This design was run with modified .lib files in place of the original ASAP7 PDK's. Gate delays, capacitances and power were changed (see the excerpt below), so these are not the results of the original ASAP7. The PDK's .lef, .gds and wire RC files are unchanged.

**src/rtl/pipe_drain_buffer.sv**
```systemverilog
// -----------------------------------------------------------------------------
// pipe_drain_buffer
//
// Receiving end of the SM4 stallable datapath. Words leaving the last stage of
// the stall-frozen delay pipeline are stored in a small FIFO. When the FIFO is
// full, `stall` freezes every pipeline stage so that the word at the pipeline
// output is held, not lost. The consumer drains the FIFO via valid/ready.
//
// Ports:
//   clk        in   single clock, rising edge
//   rst_n      in   asynchronous active-low reset (control state only)
//   in_valid   in   pipeline output stage holds a valid word
//   in_data    in   word from the pipeline output stage
//   stall      out  freeze command to all pipeline stages (FIFO full)
//   flush      in   synchronous clear of FIFO occupancy
//   out_valid  out  FIFO head holds a word
//   out_data   out  FIFO head word
//   out_ready  in   consumer accepts the head word this cycle
//   level      out  current occupancy, 0..DEPTH
// -----------------------------------------------------------------------------
module pipe_drain_buffer #(
    parameter int WORD_WIDTH = 128,
    parameter int DEPTH      = 4,
    parameter int CNT_WIDTH  = $clog2(DEPTH + 1)
) (
    input  logic                  clk,
    input  logic                  rst_n,
    input  logic                  in_valid,
    input  logic [WORD_WIDTH-1:0] in_data,
    output logic                  stall,
    input  logic                  flush,
    output logic                  out_valid,
    output logic [WORD_WIDTH-1:0] out_data,
    input  logic                  out_ready,
    output logic [CNT_WIDTH-1:0]  level
);

    localparam int                   PTR_W    = (DEPTH > 1) ? $clog2(DEPTH) : 1;
    localparam logic [PTR_W-1:0]     LAST_PTR = PTR_W'(DEPTH - 1);
    localparam logic [CNT_WIDTH-1:0] FULL_CNT = CNT_WIDTH'(DEPTH);

    logic [WORD_WIDTH-1:0] mem [DEPTH];
    logic [PTR_W-1:0]      wr_ptr;
    logic [PTR_W-1:0]      rd_ptr;
    logic [CNT_WIDTH-1:0]  count;
    logic                  push;
    logic                  pop;

    // Pointers wrap explicitly so DEPTH need not be a power of two.
    function automatic logic [PTR_W-1:0] ptr_inc(input logic [PTR_W-1:0] p);
        return (p == LAST_PTR) ? '0 : p + 1'b1;
    endfunction

    // All outputs decode from registers only; in_valid/out_ready never reach
    // stall, out_valid or out_data combinationally.
    assign stall     = (count == FULL_CNT);
    assign out_valid = (count != '0);
    assign out_data  = mem[rd_ptr];
    assign level     = count;

    // A full FIFO refuses the push even if a pop happens in the same cycle;
    // the held word is accepted one cycle later (no full-bypass).
    assign push = in_valid & ~stall;
    assign pop  = out_valid & out_ready;

    // Storage is not reset; contents behind rd_ptr..wr_ptr are don't-care.
    always_ff @(posedge clk) begin
        if (push && !flush) begin
            mem[wr_ptr] <= in_data;
        end
    end

    always_ff @(posedge clk or negedge rst_n) begin
        if (!rst_n) begin
            wr_ptr <= '0;
            rd_ptr <= '0;
            count  <= '0;
        end else if (flush) begin
            wr_ptr <= '0;
            rd_ptr <= '0;
            count  <= '0;
        end else begin
            if (push) begin
                wr_ptr <= ptr_inc(wr_ptr);
            end
            if (pop) begin
                rd_ptr <= ptr_inc(rd_ptr);
            end
            case ({push, pop})
                2'b10:   count <= count + 1'b1;
                2'b01:   count <= count - 1'b1;
                default: count <= count;
            endcase
        end
    end

endmodule
```
**config.mk**
```make
export PLATFORM = asap7
export DESIGN_NAME = pipe_drain_buffer
export DESIGN_NICKNAME = d
export VERILOG_FILES = /design/src/rtl/pipe_drain_buffer.sv
export SDC_FILE = /design/constraint.sdc
export NUM_CORES = 1
export LEC_CHECK = 0
export BC_NLDM_LIB_FILES = /design/modified/asap7sc7p5t_AO_RVT_FF_nldm_211120.lib /design/modified/asap7sc7p5t_INVBUF_RVT_FF_nldm_220122.lib /design/modified/asap7sc7p5t_OA_RVT_FF_nldm_211120.lib /design/modified/asap7sc7p5t_SIMPLE_RVT_FF_nldm_211120.lib /design/modified/asap7sc7p5t_SEQ_RVT_FF_nldm_220123.lib
export BUFFER_PORTS_ARGS = -buffer_cell BUFx2_ASAP7_75t_R
export CAP_MARGIN = 20
export CORE_UTILIZATION = 52
export CORNER = BC
export CTS_BUF_LIST = BUFx16f_ASAP7_75t_R
export DETAILED_ROUTE_END_ITERATION = 10
export GPL_TIMING_DRIVEN = 0
export PLACE_DENSITY = 0.73
export SLEW_MARGIN = 20
export SYNTH_ARGS = -nofsm -noshare
export SYNTH_HDL_FRONTEND = slang
export SYNTH_SLANG_ARGS = --single-unit
```
**constraint.sdc**
```tcl
# times in ps, capacitances in fF
create_clock -name clk -period 210 [get_ports clk]
set_clock_uncertainty 15 [all_clocks]
set_input_delay 52.5 -clock clk [delete_from_list [all_inputs] [get_ports clk]]
set_output_delay 52.5 -clock clk [all_outputs]
set_load 0.5 [all_outputs]
```
**asap7_excerpts/config.mk**
```make
# From asap7/config.mk (excerpt)
# The design's config.mk overrides what is set with ?=.
export DONT_USE_CELLS          = *x1p*_ASAP7* *xp*_ASAP7*
export DONT_USE_CELLS          += SDF* ICG*
export PLACE_DENSITY ?= 0.60
export MIN_ROUTING_LAYER       ?= M2
export MIN_CLK_ROUTING_LAYER   ?= M4
export MAX_ROUTING_LAYER       ?= M7
```
**asap7_excerpts/tech.lef**
```lef
# From asap7/lef/asap7_tech_1x_201209.lef (excerpt)
LAYER M2
  TYPE ROUTING ;
  DIRECTION HORIZONTAL ;
  WIDTH 0.018 ;
  PITCH 0.045 0.036 ;
END M2
LAYER M3
  TYPE ROUTING ;
  DIRECTION VERTICAL ;
  PITCH 0.036 ;
  WIDTH 0.018 ;
END M3
LAYER M4
  TYPE ROUTING ;
  DIRECTION HORIZONTAL ;
  PITCH 0.048 ;
  WIDTH 0.024 ;
END M4
LAYER M5
  TYPE ROUTING ;
  DIRECTION VERTICAL ;
  PITCH 0.048 ;
  WIDTH 0.024 ;
END M5
LAYER M6
  TYPE ROUTING ;
  DIRECTION HORIZONTAL ;
  PITCH 0.064 ;
  WIDTH 0.032 ;
END M6
LAYER M7
  TYPE ROUTING ;
  DIRECTION VERTICAL ;
  PITCH 0.064 ;
  WIDTH 0.032 ;
  TYPE ROUTING ;
  DIRECTION VERTICAL ;
END M7
# From asap7/lef/asap7sc7p5t_28_R_1x_220121a.lef (excerpt)
SITE asap7sc7p5t
  CLASS CORE ;
  SIZE 0.054 BY 0.270 ;
END asap7sc7p5t
```
**asap7_excerpts/setRC.tcl**
```tcl
# From asap7/setRC.tcl (excerpt)
# Resistance in kohm and capacitance in fF, per um of wire. Final timing uses extracted values instead.
set_layer_rc -layer M2 -resistance 4.62311E-02 -capacitance 1.84542E-01
set_layer_rc -layer M3 -resistance 3.63251E-02 -capacitance 1.53955E-01
set_layer_rc -layer M4 -resistance 2.03083E-02 -capacitance 1.89434E-01
set_layer_rc -layer M5 -resistance 1.93005E-02 -capacitance 1.71593E-01
set_layer_rc -layer M6 -resistance 1.18619E-02 -capacitance 1.76146E-01
set_layer_rc -layer M7 -resistance 1.25311E-02 -capacitance 1.47030E-01
set_wire_rc -signal -resistance 3.23151E-02 -capacitance 1.73323E-01
set_wire_rc -clock -resistance 5.13971E-02 -capacitance 1.44549E-01
```
**asap7_excerpts/modified/cells.lib**
```liberty
/* modified .lib: these are not the original PDK's values */
/* An excerpt, not the whole library; the values are the modified ones that the flow read. Cells:
   for some kinds of gate, the type with the most instances after synthesis. It also covers part of
   the worst setup path after synthesis. Some of that path's arcs have their delay table, with only
   the index points near the path's slews and loads. Of an arc's conditions, only those that set its
   delay on the path are kept. Further tables are examples, with their first few index points only.
   All files have the units and conditions of the first. Everything else is left out. */
/* /design/modified/asap7sc7p5t_AO_RVT_FF_nldm_211120.lib (modified) */
library (asap7sc7p5t_AO_RVT_FF_nldm_211120) {
  delay_model : table_lookup;
  capacitive_load_unit (1,ff);
  leakage_power_unit : "1pW";
  time_unit : "1ps";
  voltage_unit : "1V";
  nom_voltage : 0.77;
  lu_table_template (delay_template_7x7_x1) {
    variable_1 : input_net_transition;
    variable_2 : total_output_net_capacitance;
  }
  power_lut_template (power_template_7x7_x1) {
    variable_1 : input_transition_time;
    variable_2 : total_output_net_capacitance;
  }
  cell (AO21x1_ASAP7_75t_R) {
    area : 0.08748;
    leakage_power () {
      value : 132.044;
    }
    pin (Y) {
      direction : output;
      function : "(A1 * A2) + (B)";
      timing () {
        related_pin : "A2";
        timing_sense : positive_unate;
        timing_type : combinational;
        cell_rise (delay_template_7x7_x1) {
          index_1 ("5, 10");
          index_2 ("0.72, 1.44");
          values ( \
            "8.79725, 10.4092", \
            "9.77883, 11.3886" \
          );
        }
      }
      internal_power () {
        related_pin : "B";
        when : "(!A1 * !A2)";
        rise_power (power_template_7x7_x1) {
          index_1 ("5, 10");
          index_2 ("0.72, 1.44, 2.88");
          values ( \
            "0.151967, 0.159116, 0.165316", \
            "0.14467, 0.150553, 0.15697" \
          );
        }
      }
    }
    pin (A1) {
      direction : input;
      capacitance : 0.868011;
    }
    pin (A2) {
      direction : input;
      capacitance : 0.887842;
    }
    pin (B) {
      direction : input;
      capacitance : 0.888248;
    }
  }
}
/* /design/modified/asap7sc7p5t_INVBUF_RVT_FF_nldm_220122.lib (modified) */
library (asap7sc7p5t_INVBUF_RVT_FF_nldm_211120) {
  lu_table_template (delay_template_7x7_x1) {
    variable_1 : input_net_transition;
    variable_2 : total_output_net_capacitance;
  }
  cell (BUFx2_ASAP7_75t_R) {
    area : 0.0729;
    leakage_power () {
      value : 106.114;
    }
    pin (Y) {
      direction : output;
      function : "A";
      timing () {
        related_pin : "A";
        timing_sense : positive_unate;
        timing_type : combinational;
        cell_fall (delay_template_7x7_x1) {
          index_1 ("10, 20, 40");
          index_2 ("5.76, 11.52, 23.04");
          values ( \
            "17.8766, 23.7755, 35.2281", \
            "20.5431, 26.4061, 37.8524", \
            "24.8042, 30.7442, 42.2051" \
          );
        }
      }
    }
    pin (A) {
      direction : input;
      capacitance : 0.594353;
    }
  }
  cell (INVx1_ASAP7_75t_R) {
    area : 0.04374;
    leakage_power () {
      value : 36.5301;
    }
    pin (Y) {
      direction : output;
      function : "!A";
      timing () {
        related_pin : "A";
        timing_sense : negative_unate;
        timing_type : combinational;
        cell_rise (delay_template_7x7_x1) {
          index_1 ("5, 10, 20");
          index_2 ("0.72, 1.44, 2.88");
          values ( \
            "5.61139, 7.74504, 11.9231", \
            "7.20825, 9.56193, 13.7211", \
            "9.46811, 12.5945, 17.521" \
          );
        }
      }
    }
    pin (A) {
      direction : input;
      capacitance : 0.670042;
    }
  }
}
/* /design/modified/asap7sc7p5t_OA_RVT_FF_nldm_211120.lib (modified) */
library (asap7sc7p5t_OA_RVT_FF_nldm_211120) {
  lu_table_template (delay_template_7x7_x1) {
    variable_1 : input_net_transition;
    variable_2 : total_output_net_capacitance;
  }
  power_lut_template (power_template_7x7_x1) {
    variable_1 : input_transition_time;
    variable_2 : total_output_net_capacitance;
  }
  cell (OA21x2_ASAP7_75t_R) {
    area : 0.10206;
    leakage_power () {
      value : 116.025;
    }
    pin (Y) {
      direction : output;
      function : "(A1 * B) + (A2 * B)";
      timing () {
        related_pin : "B";
        timing_sense : positive_unate;
        timing_type : combinational;
        when : "(A1 * !A2)";
        cell_rise (delay_template_7x7_x1) {
          index_1 ("10, 20");
          index_2 ("1.44, 2.88, 5.76");
          values ( \
            "12.3399, 14.1754, 17.3282", \
            "13.6308, 15.4637, 18.6191" \
          );
        }
      }
      internal_power () {
        related_pin : "B";
        when : "(!A1 * A2)";
        rise_power (power_template_7x7_x1) {
          index_1 ("5, 10, 20");
          index_2 ("1.44, 2.88");
          values ( \
            "0.258687, 0.270658", \
            "0.251658, 0.262835", \
            "0.245991, 0.253989" \
          );
        }
      }
    }
    pin (A1) {
      direction : input;
      capacitance : 0.69256;
    }
    pin (A2) {
      direction : input;
      capacitance : 0.726309;
    }
    pin (B) {
      direction : input;
      capacitance : 0.71268;
    }
  }
}
/* /design/modified/asap7sc7p5t_SIMPLE_RVT_FF_nldm_211120.lib (modified) */
library (asap7sc7p5t_SIMPLE_RVT_FF_nldm_250407) {
  lu_table_template (delay_template_7x7) {
    variable_1 : input_net_transition;
    variable_2 : total_output_net_capacitance;
  }
  cell (AND3x1_ASAP7_75t_R) {
    area : 0.08748;
    cell_leakage_power : 74.1546;
    leakage_power () {
      value : 74.1546;
    }
    pin (Y) {
      direction : output;
      function : "(A * B * C)";
      timing () {
        related_pin : "A";
        timing_sense : positive_unate;
        timing_type : combinational;
        cell_rise (delay_template_7x7) {
          index_1 ("5, 10");
          index_2 ("0.72, 1.44");
          values ( \
            "12.1861, 14.1667", \
            "13.1577, 15.1272" \
          );
        }
      }
    }
    pin (A) {
      direction : input;
      capacitance : 0.75132;
    }
    pin (B) {
      direction : input;
      capacitance : 0.704314;
    }
    pin (C) {
      direction : input;
      capacitance : 0.74223;
    }
  }
  cell (NAND2x1_ASAP7_75t_R) {
    area : 0.08748;
    cell_leakage_power : 129.981;
    leakage_power () {
      value : 129.981;
    }
    pin (Y) {
      direction : output;
      function : "(!A) + (!B)";
      timing () {
        related_pin : "A";
        timing_sense : negative_unate;
        timing_type : combinational;
        cell_rise (delay_template_7x7) {
          index_1 ("20, 40");
          index_2 ("0.72, 1.44, 2.88");
          values ( \
            "10.3272, 12.3404, 15.7618", \
            "13.8537, 16.441, 20.8989" \
          );
        }
      }
    }
    pin (A) {
      direction : input;
      capacitance : 1.55373;
    }
    pin (B) {
      direction : input;
      capacitance : 1.55599;
    }
  }
  cell (NOR2x1_ASAP7_75t_R) {
    area : 0.08748;
    cell_leakage_power : 46.7904;
    leakage_power () {
      value : 46.7904;
    }
    pin (Y) {
      direction : output;
      function : "(!A * !B)";
      timing () {
        related_pin : "A";
        timing_sense : negative_unate;
        timing_type : combinational;
        cell_rise (delay_template_7x7) {
          index_1 ("5, 10, 20");
          index_2 ("0.72, 1.44");
          values ( \
            "5.07968, 6.49394", \
            "5.9921, 7.4515", \
            "7.16759, 8.9076" \
          );
        }
      }
    }
    pin (A) {
      direction : input;
      capacitance : 1.13302;
    }
    pin (B) {
      direction : input;
      capacitance : 1.14836;
    }
  }
  cell (OR3x1_ASAP7_75t_R) {
    area : 0.08748;
    cell_leakage_power : 138.333;
    leakage_power () {
      value : 138.333;
    }
    pin (Y) {
      direction : output;
      function : "(A) + (B) + (C)";
      timing () {
        related_pin : "A";
        timing_sense : positive_unate;
        timing_type : combinational;
        cell_rise (delay_template_7x7) {
          index_1 ("5, 10, 20");
          index_2 ("0.72, 1.44");
          values ( \
            "11.0839, 13.3934", \
            "12.6453, 14.9577", \
            "14.7781, 17.1237" \
          );
        }
      }
    }
    pin (A) {
      direction : input;
      capacitance : 0.817119;
    }
    pin (B) {
      direction : input;
      capacitance : 0.766484;
    }
    pin (C) {
      direction : input;
      capacitance : 0.807835;
    }
  }
  cell (TIEHIx1_ASAP7_75t_R) {
    area : 0.04374;
    cell_leakage_power : 1.23673;
    leakage_power () {
      value : 1.23673;
    }
    pin (H) {
      direction : output;
      function : "1";
    }
  }
  cell (XNOR2x2_ASAP7_75t_R) {
    area : 0.16038;
    cell_leakage_power : 155.909;
    leakage_power () {
      value : 155.909;
    }
    pin (Y) {
      direction : output;
      function : "(A * B) + (!A * !B)";
      timing () {
        related_pin : "A";
        timing_sense : non_unate;
        timing_type : combinational;
        cell_rise (delay_template_7x7) {
          index_1 ("5, 10");
          index_2 ("1.44, 2.88");
          values ( \
            "14.1, 15.6418", \
            "14.8857, 16.4312" \
          );
        }
      }
    }
    pin (A) {
      direction : input;
      capacitance : 1.07142;
    }
    pin (B) {
      direction : input;
      capacitance : 1.0042;
    }
  }
}
/* /design/modified/asap7sc7p5t_SEQ_RVT_FF_nldm_220123.lib (modified) */
library (asap7sc7p5t_SEQ_RVT_FF_nldm_220123) {
  lu_table_template (delay_template_7x7) {
    variable_1 : input_net_transition;
    variable_2 : total_output_net_capacitance;
  }
  power_lut_template (passive_power_template_7x1) {
    variable_1 : input_transition_time;
  }
  cell (DFFASRHQNx1_ASAP7_75t_R) {
    area : 0.37908;
    pin (QN) {
      direction : output;
      function : "IQN";
      timing () {
        related_pin : "CLK";
        timing_sense : non_unate;
        timing_type : rising_edge;
        cell_fall (delay_template_7x7) {
          index_1 ("5, 10");
          index_2 ("0.72, 1.44");
          values ( \
            "27.757, 30.7349", \
            "28.9215, 31.9032" \
          );
        }
      }
    }
    pin (CLK) {
      direction : input;
      capacitance : 0.472963;
    }
    pin (D) {
      direction : input;
      capacitance : 0.586023;
    }
    pin (RESETN) {
      direction : input;
      capacitance : 0.754734;
    }
    pin (SETN) {
      direction : input;
      capacitance : 1.09459;
    }
    ff (IQN,IQNN) {
      clear : "!SETN";
      clocked_on : "CLK";
      next_state : "!D";
      preset : "!RESETN";
    }
  }
  cell (DFFHQNx1_ASAP7_75t_R) {
    area : 0.2916;
    leakage_power () {
      value : 263.721;
    }
    pin (QN) {
      direction : output;
      function : "IQN";
    }
    pin (CLK) {
      direction : input;
      capacitance : 0.490689;
      internal_power () {
        when : "(!D * !QN)";
        fall_power (passive_power_template_7x1) {
          index_1 ("5, 10");
          values ( \
            "0.846728, 0.839893" \
          );
        }
      }
    }
    pin (D) {
      direction : input;
      capacitance : 0.584069;
    }
    ff (IQN,IQNN) {
      clocked_on : "CLK";
      next_state : "!D";
    }
  }
}
```
(results with the modified .lib)
# --- Word-level counts from Yosys, hierarchy flattened ---
# Memory sizes are Yosys's and may differ from the RTL's.
# Index checks and enable logic that the tools add are counted.
word_totals:
  elab_cells: 32
  mem_bits_rw: 512
  mem_count: 1
  inputBits: 133
  reg_bits: 7
classes:
  n_bitwise: 3
  n_mux: 10
  add_sub_neg: 4
  n_reduce_logical: 6
  eq_ne: 5
mem_list:
  columns: ["memory", "words", "word_bits", "rd", "rd_ports_with_merged_regs", "write_ports", "line_no", "source"]
  rows:
  - ["mem", 4, 128, 1, 0, 1, "42", "logic [WORD_WIDTH-1:0] mem [DEPTH];"]
op_table:
  columns: ["op", "n"]
  rows:
  - ["$mux 2", 6]
  - ["$eq 2x2->1 const B", 3]
  - ["$pmux 3 s2", 1]
  - ["$reduce_bool 3->1", 2]
  - ["$add 2x1->2 const B", 2]
  - ["$reduce_bool 2->1", 2]
  - ["$add 3x1->3 const B", 1]
  - ["$eq 3x3->1 const B", 1]
  - ["$mux 3", 1]
  - ["$sub 3x1->3 const B", 1]
  - ["$and 1x1->1", 2]
  - ["$eq 2x1->1 const B", 1]
  - ["$mux 1", 2]
  - ["$logic_and 1x1->1", 1]
  - ["$logic_not 1->1", 1]
  - ["$not 1->1", 1]

# --- Logic depth before layout (Yosys ltp) ---
logic_depth:
  depth_word: 6
  ltp_mapped: 8

# --- Worst setup path before layout ---
# OpenSTA, ideal clock, no wires.
synth_path:
  path_kind: "reg-to-output"
  start: "register rd_ptr[0]"
  end: "output out_data[100]"
  t_arrival_ps: 126.7
  path_buffers: 3
  path_slack_ps: 15.8
  stages_incl_launch_ff: 7
  t_required_ps: 142.5
  path_cell_list: "DFFASRHQNx1 BUFx2 BUFx2 BUFx2 NAND2x1 OA21x2 AO21x1"
synth_between:
  elab_chain_cells: 1
synth_rtl:
  columns: ["item", "line_no", "source"]
  rows:
  - ["start: declaration", "44", "logic [PTR_W-1:0] rd_ptr;"]
  - ["start signal: assignment", "87", "rd_ptr <= ptr_inc(rd_ptr);"]
  - ["$mem_v2 4x128", null, null]
  - ["end: declaration", "33", "output logic [WORD_WIDTH-1:0] out_data,"]
# No other way between the ends.

# --- Final worst setup path ---
layout_path:
  start: "register rd_ptr[0]"
  end: "output out_data[123]"
# The elaborated chain is that of the path after synthesis.

# --- The excerpt's cells in the synthesized netlist ---
synth_cell_usage:
  columns: ["cell", "n", "total_area_um2"]
  rows:
  - ["AO21x1", 514, 44.965]
  - ["DFFHQNx1", 512, 149.299]
  - ["INVx1", 391, 17.102]
  - ["NAND2x1", 259, 22.657]
  - ["OA21x2", 258, 26.331]
  - ["BUFx2", 142, 10.352]
  - ["AND3x1", 133, 11.635]
  - ["OR3x1", 132, 11.547]
  - ["NOR2x1", 131, 11.460]
  - ["DFFASRHQNx1", 7, 2.654]
  - ["XNOR2x2", 3, 0.481]
  - ["TIEHIx1", 1, 0.044]
  - ["types not in the excerpt (15)", 376, 42.836]
  - ["total", 2859, 351.363]

# --- Cell delays on the worst setup path before layout ---
# OpenSTA, ideal clock, no wires.
synth_path_start:
  path_kind: "reg-to-output"
  launch_clock_arrival_ps: 0.0
synth_path_arcs:
  columns: ["cell", "pins", "edges", "input_slew_ps", "output_load_fF", "cell_delay_ps"]
  rows:
  - ["DFFASRHQNx1", "CLK to QN", "rise to fall", 0.0, 0.59, 26.1]
  - ["BUFx2", "A to Y", "fall to fall", 10.3, 6.06, 18.3]
  - ["BUFx2", "A to Y", "fall to fall", 15.3, 6.66, 20.2]
  - ["BUFx2", "A to Y", "fall to fall", 16.6, 15.05, 29.0]
  - ["NAND2x1", "A to Y", "fall to rise", 33.9, 0.71, 12.7]
  - ["OA21x2", "B to Y", "rise to rise", 13.2, 0.89, 12.0]
  - ["AO21x1", "A2 to Y", "rise to rise", 5.3, 0.50, 8.4]
synth_capture:
  t_arrival_ps: 126.7
  t_required_ps: 142.5
  path_slack_ps: 15.8

(results with the modified .lib)
==> flow_summary_export.csv <==
group,metric,value,unit
routing,drtIter0Drc,481,
floorplanning,dieArea,783.7,µm²
yosys,synth_seq_area_share,0.4325,
clocking,clk_transition_reported_paths,19,ps
cells_and_area,final_layout_size_suffix_gt1_frac,0.3372,
placement,dp_slack,-28.30,ps
yosys,synth_area_leader_cell,"DFFHQNx1",
clocking,cts-htree-levels,1,
placement,io_buffers,265,
cells_and_area,final_nets,3467,
routing,routedWlPerCell,2.410,µm
yosys,synth-seq-cells,519,
clocking,clkLatencyLatePin,54,ps
routing,vias,26760,
power,internal_power,11.81,mW
cells_and_area,fin_area,405.5,µm²
timing,setup_viol,128,
critical_path,cp_cell_sequence,"BUFx6f > BUFx12f > BUFx6f > NAND2x1 > OA211x2 > AO21x1 > BUFx2",
routing,drt-vias-per-instance,7.449,
yosys,synth-compound-area-share,0.2900,
critical_path,rrSetupSlack,13,ps
cells_and_area,final_cells,3592,
clocking,cts.path.max_buffers,3,
critical_path,rr_endpoint,"mem[2][39]",
yosys,yosysUniqueCellTypes,27,
clocking,cts_tree,"done",
power,p_clk_frac,0.167,
power,power.switching,4.540,mW
critical_path,cp_slowest_cell,"DFFASRHQNx1",
routing,ant_nets,0,
critical_path,crit_path_end_kind,"output pin",
critical_path,arrival,197,ps
global_route,grt_overflow,0,
routing,wl_m3,4342,µm
critical_path,critPathLaunchType,"register",
timing,worst_slew_pin_slew,57.00,ps
critical_path,crit_start,"rd_ptr[0]",
critical_path,crit_end,"out_data[123]",
yosys,synth_warnings,1,
routing,first_pass_iters,4,
floorplanning,die-height,27.99,µm
run_status,status,"finished, violations left",
yosys,synth_simple_gate_area_frac,0.1660,
critical_path,crit_top_cell,"BUFx6f",
floorplanning,ios,266,
timing,fin_ws,-54.76,ps
cells_and_area,final_util,0.6099,
critical_path,cp.required,143,ps
routing,wl_m4,872,µm
cells_and_area,synthToLayoutAreaGrowth,15.40,%
cells_and_area,diodes,0,
power,swShare,0.2777,
routing,wl_m2,3165,µm
yosys,synth_comb_area_leader,"compound AO/OA/AOI/OAI gates",
floorplanning,rows,95,
global_route,grt_pass1_vias,24670,
placement,place_hpwl,6080,µm
global_route,grt_max_degree,27,
yosys,synthTopCellsByArea,"DFFHQNx1, AO21x1, OA21x2, NAND2x1, INVx1",
global_route,grt_pass1_wl,13090,µm
placement,post_dp_cell_area,377.9,µm²
power,pwr-share-comb,0.348,
critical_path,critical_path_class,"register to output pin",
routing,drt_wl_total,8658,µm
power,leakage,359.1,nW
timing,finalHoldViolCount,0,
timing,max_freq,3777,MHz
routing,drc,0,
timing,slew_viol_final,0,
clocking,cts_buffers,26,
yosys,netlist_area,351.4,µm²
timing,rsz0062_at_grt,"yes",
floorplanning,initial_utilization,0.5285,
timing,relSlewSlack,0.8219,
cells_and_area,mostFrequentLayoutCell,"BUFx2",
placement,routabilityCongestion,0.5683,
hold_path,min_path_type,"input pin to register",
critical_path,cpPeakStageDelay,32,ps
critical_path,reg2reg_depth,6,
cells_and_area,mostFrequentLayoutCells,"BUFx2, AO21x1, DFFHQNx1, INVx1, NAND2x1",
cells_and_area,fill_cells,3489,
timing,post-route-period-util,1.261,
critical_path,critPathMaxFanout,10,
clocking,cts_num_sinks,519,
yosys,synth_xor_area_frac,0.001369,
run_status,violations,"setup timing",
yosys,synth-adder-area-share,0,
yosys,yosys.area.top_type_share,0.4249,
global_route,grtUsageTotal,0.1284,
run,drv_cap,0,
yosys,netlist_instances,2859,
power,ir_worst_vdd,14.67,mV
yosys,synth_area_per_cell,0.1229,µm²
critical_path,r2r_start,"wr_ptr[0]",
floorplanning,die_x,27.99,µm
power,pwr-share-seq,0.485,
placement,dp_cells,3368,
timing,min_period,264.8,ps
floorplanning,core,664.8,µm²
power,power_density,40320,mW/mm²
clocking,cts-root-buf,"BUFx16f",
==> logic make-up after synthesis <==
group / after synthesis
flops: 519
compound gates: 1034
buf+inv: 637
other cells: 1
xor+xnor: 3
simple gates: 665
==> worst min-delay path by stage <==
stage                startpoint  cells after the start           to  slack [ps]
floorplan             mem[1][0]                      2    mem[1][0]          19
global placement    mem[1][105]                      2  mem[1][105]          20
detailed placement   mem[1][30]                      2   mem[1][30]          20
CTS                 in_data[68]                      3   mem[0][68]       0.002
global route              flush                      3    rd_ptr[1]           1
finish                    flush                      3    rd_ptr[1]           5
==> registers in the layout, indices dropped and copies added, names as in the netlist <==
signal,cells
level,3
mem,512
rd_ptr,2
wr_ptr,2
==> synthesized netlist by cell type <==
library cell    n
OA211x2       130
NOR2x1        131
AND3x1        133
XNOR2x2         3
OR3x1         132
BUFx5           2
INVx2           2
AOI21x1       129
AO21x1        514
DFFASRHQNx1     7
NAND2x2         1
AOI22x1         1
TIEHIx1         1
BUFx2         142
OAI21x1         2
INVx1         391
NAND2x1       259
BUFx4           2
NOR3x1          1
AND2x2          4
BUFx6f         31
OA21x2        258
BUFx3          57
OR2x2           3
DFFHQNx1      512
BUFx4f         10
OR3x2           1
==> metrics by stage <==
stage / hold slack, ps / power, mW / setup TNS (ps)
global placement: 20.03 / 13.48 / -2271
CTS: 0.001985 / 16.32 / -6974
floorplan: 19.37 / 12.64 / 0
global route: 1.118 / 16.73 / -7750
detailed placement: 20.05 / 13.55 / -2382
finish: 5.292 / 16.35 / -6433
==> area by class of cell <==
cell class | instances | area (µm²) | area share
clock buffer | 27 | 8.661 | 0.02136
buffer | 244 | 25.72 | 0.06343
multi-input combinational | 1702 | 160.8 | 0.3966
clock inverter | 21 | 1.458 | 0.003596
tie | 7 | 0.3062 | 0.0007551
sequential | 519 | 152.0 | 0.3748
timing repair buffer | 441 | 32.37 | 0.07983
inverter | 393 | 17.26 | 0.04257
tap | 238 | 6.940 | 0.01712
==> timing repair <==
action                                 in CTS  in global routing
resized for setup                          97                 46
setup buffers                               0                  1
setup endpoints to repair                 129                131
hold buffers                              175                  0
endpoints found under the hold margin     319                  0
==> worst max-delay path: cells and delay by family (launching register included) <==
kind	cells	cell delay (ps)
AO/OA/AOI/OAI	2	30
flip-flops	1	32
buffers and inverters	4	58
AND/OR/NAND/NOR	1	8
==> power by group through the flow <==
| stage | Combinational, mW | Clock, mW | Sequential (mW) |
|---|---|---|---|
| finish | 5.68 | 2.74 | 7.93 |
| global route | 5.90 | 2.84 | 7.99 |
| CTS | 5.64 | 2.74 | 7.94 |
| detailed placement | 5.48 | 0 | 8.07 |
| global placement | 5.43 | 0 | 8.05 |
| floorplan | 4.65 | 0 | 7.99 |
==> metal layers <==
| metal | global-route usage | vias up | share of wire |
|---|---|---|---|
| M1 | - | 10330 | - |
| M2 | 0.2981 | 14490 | 0.37 |
| M3 | 0.2748 | 1697 | 0.50 |
| M4 | 0.02334 | 228 | 0.10 |
| M5 | 0.02426 | 4 | 0.031 |
| M6 | 0 | 2 | 0.00023 |
| M7 | 0.0007086 | - | 0.00058 |
No activity file was read; power rests on OpenSTA's default activity.
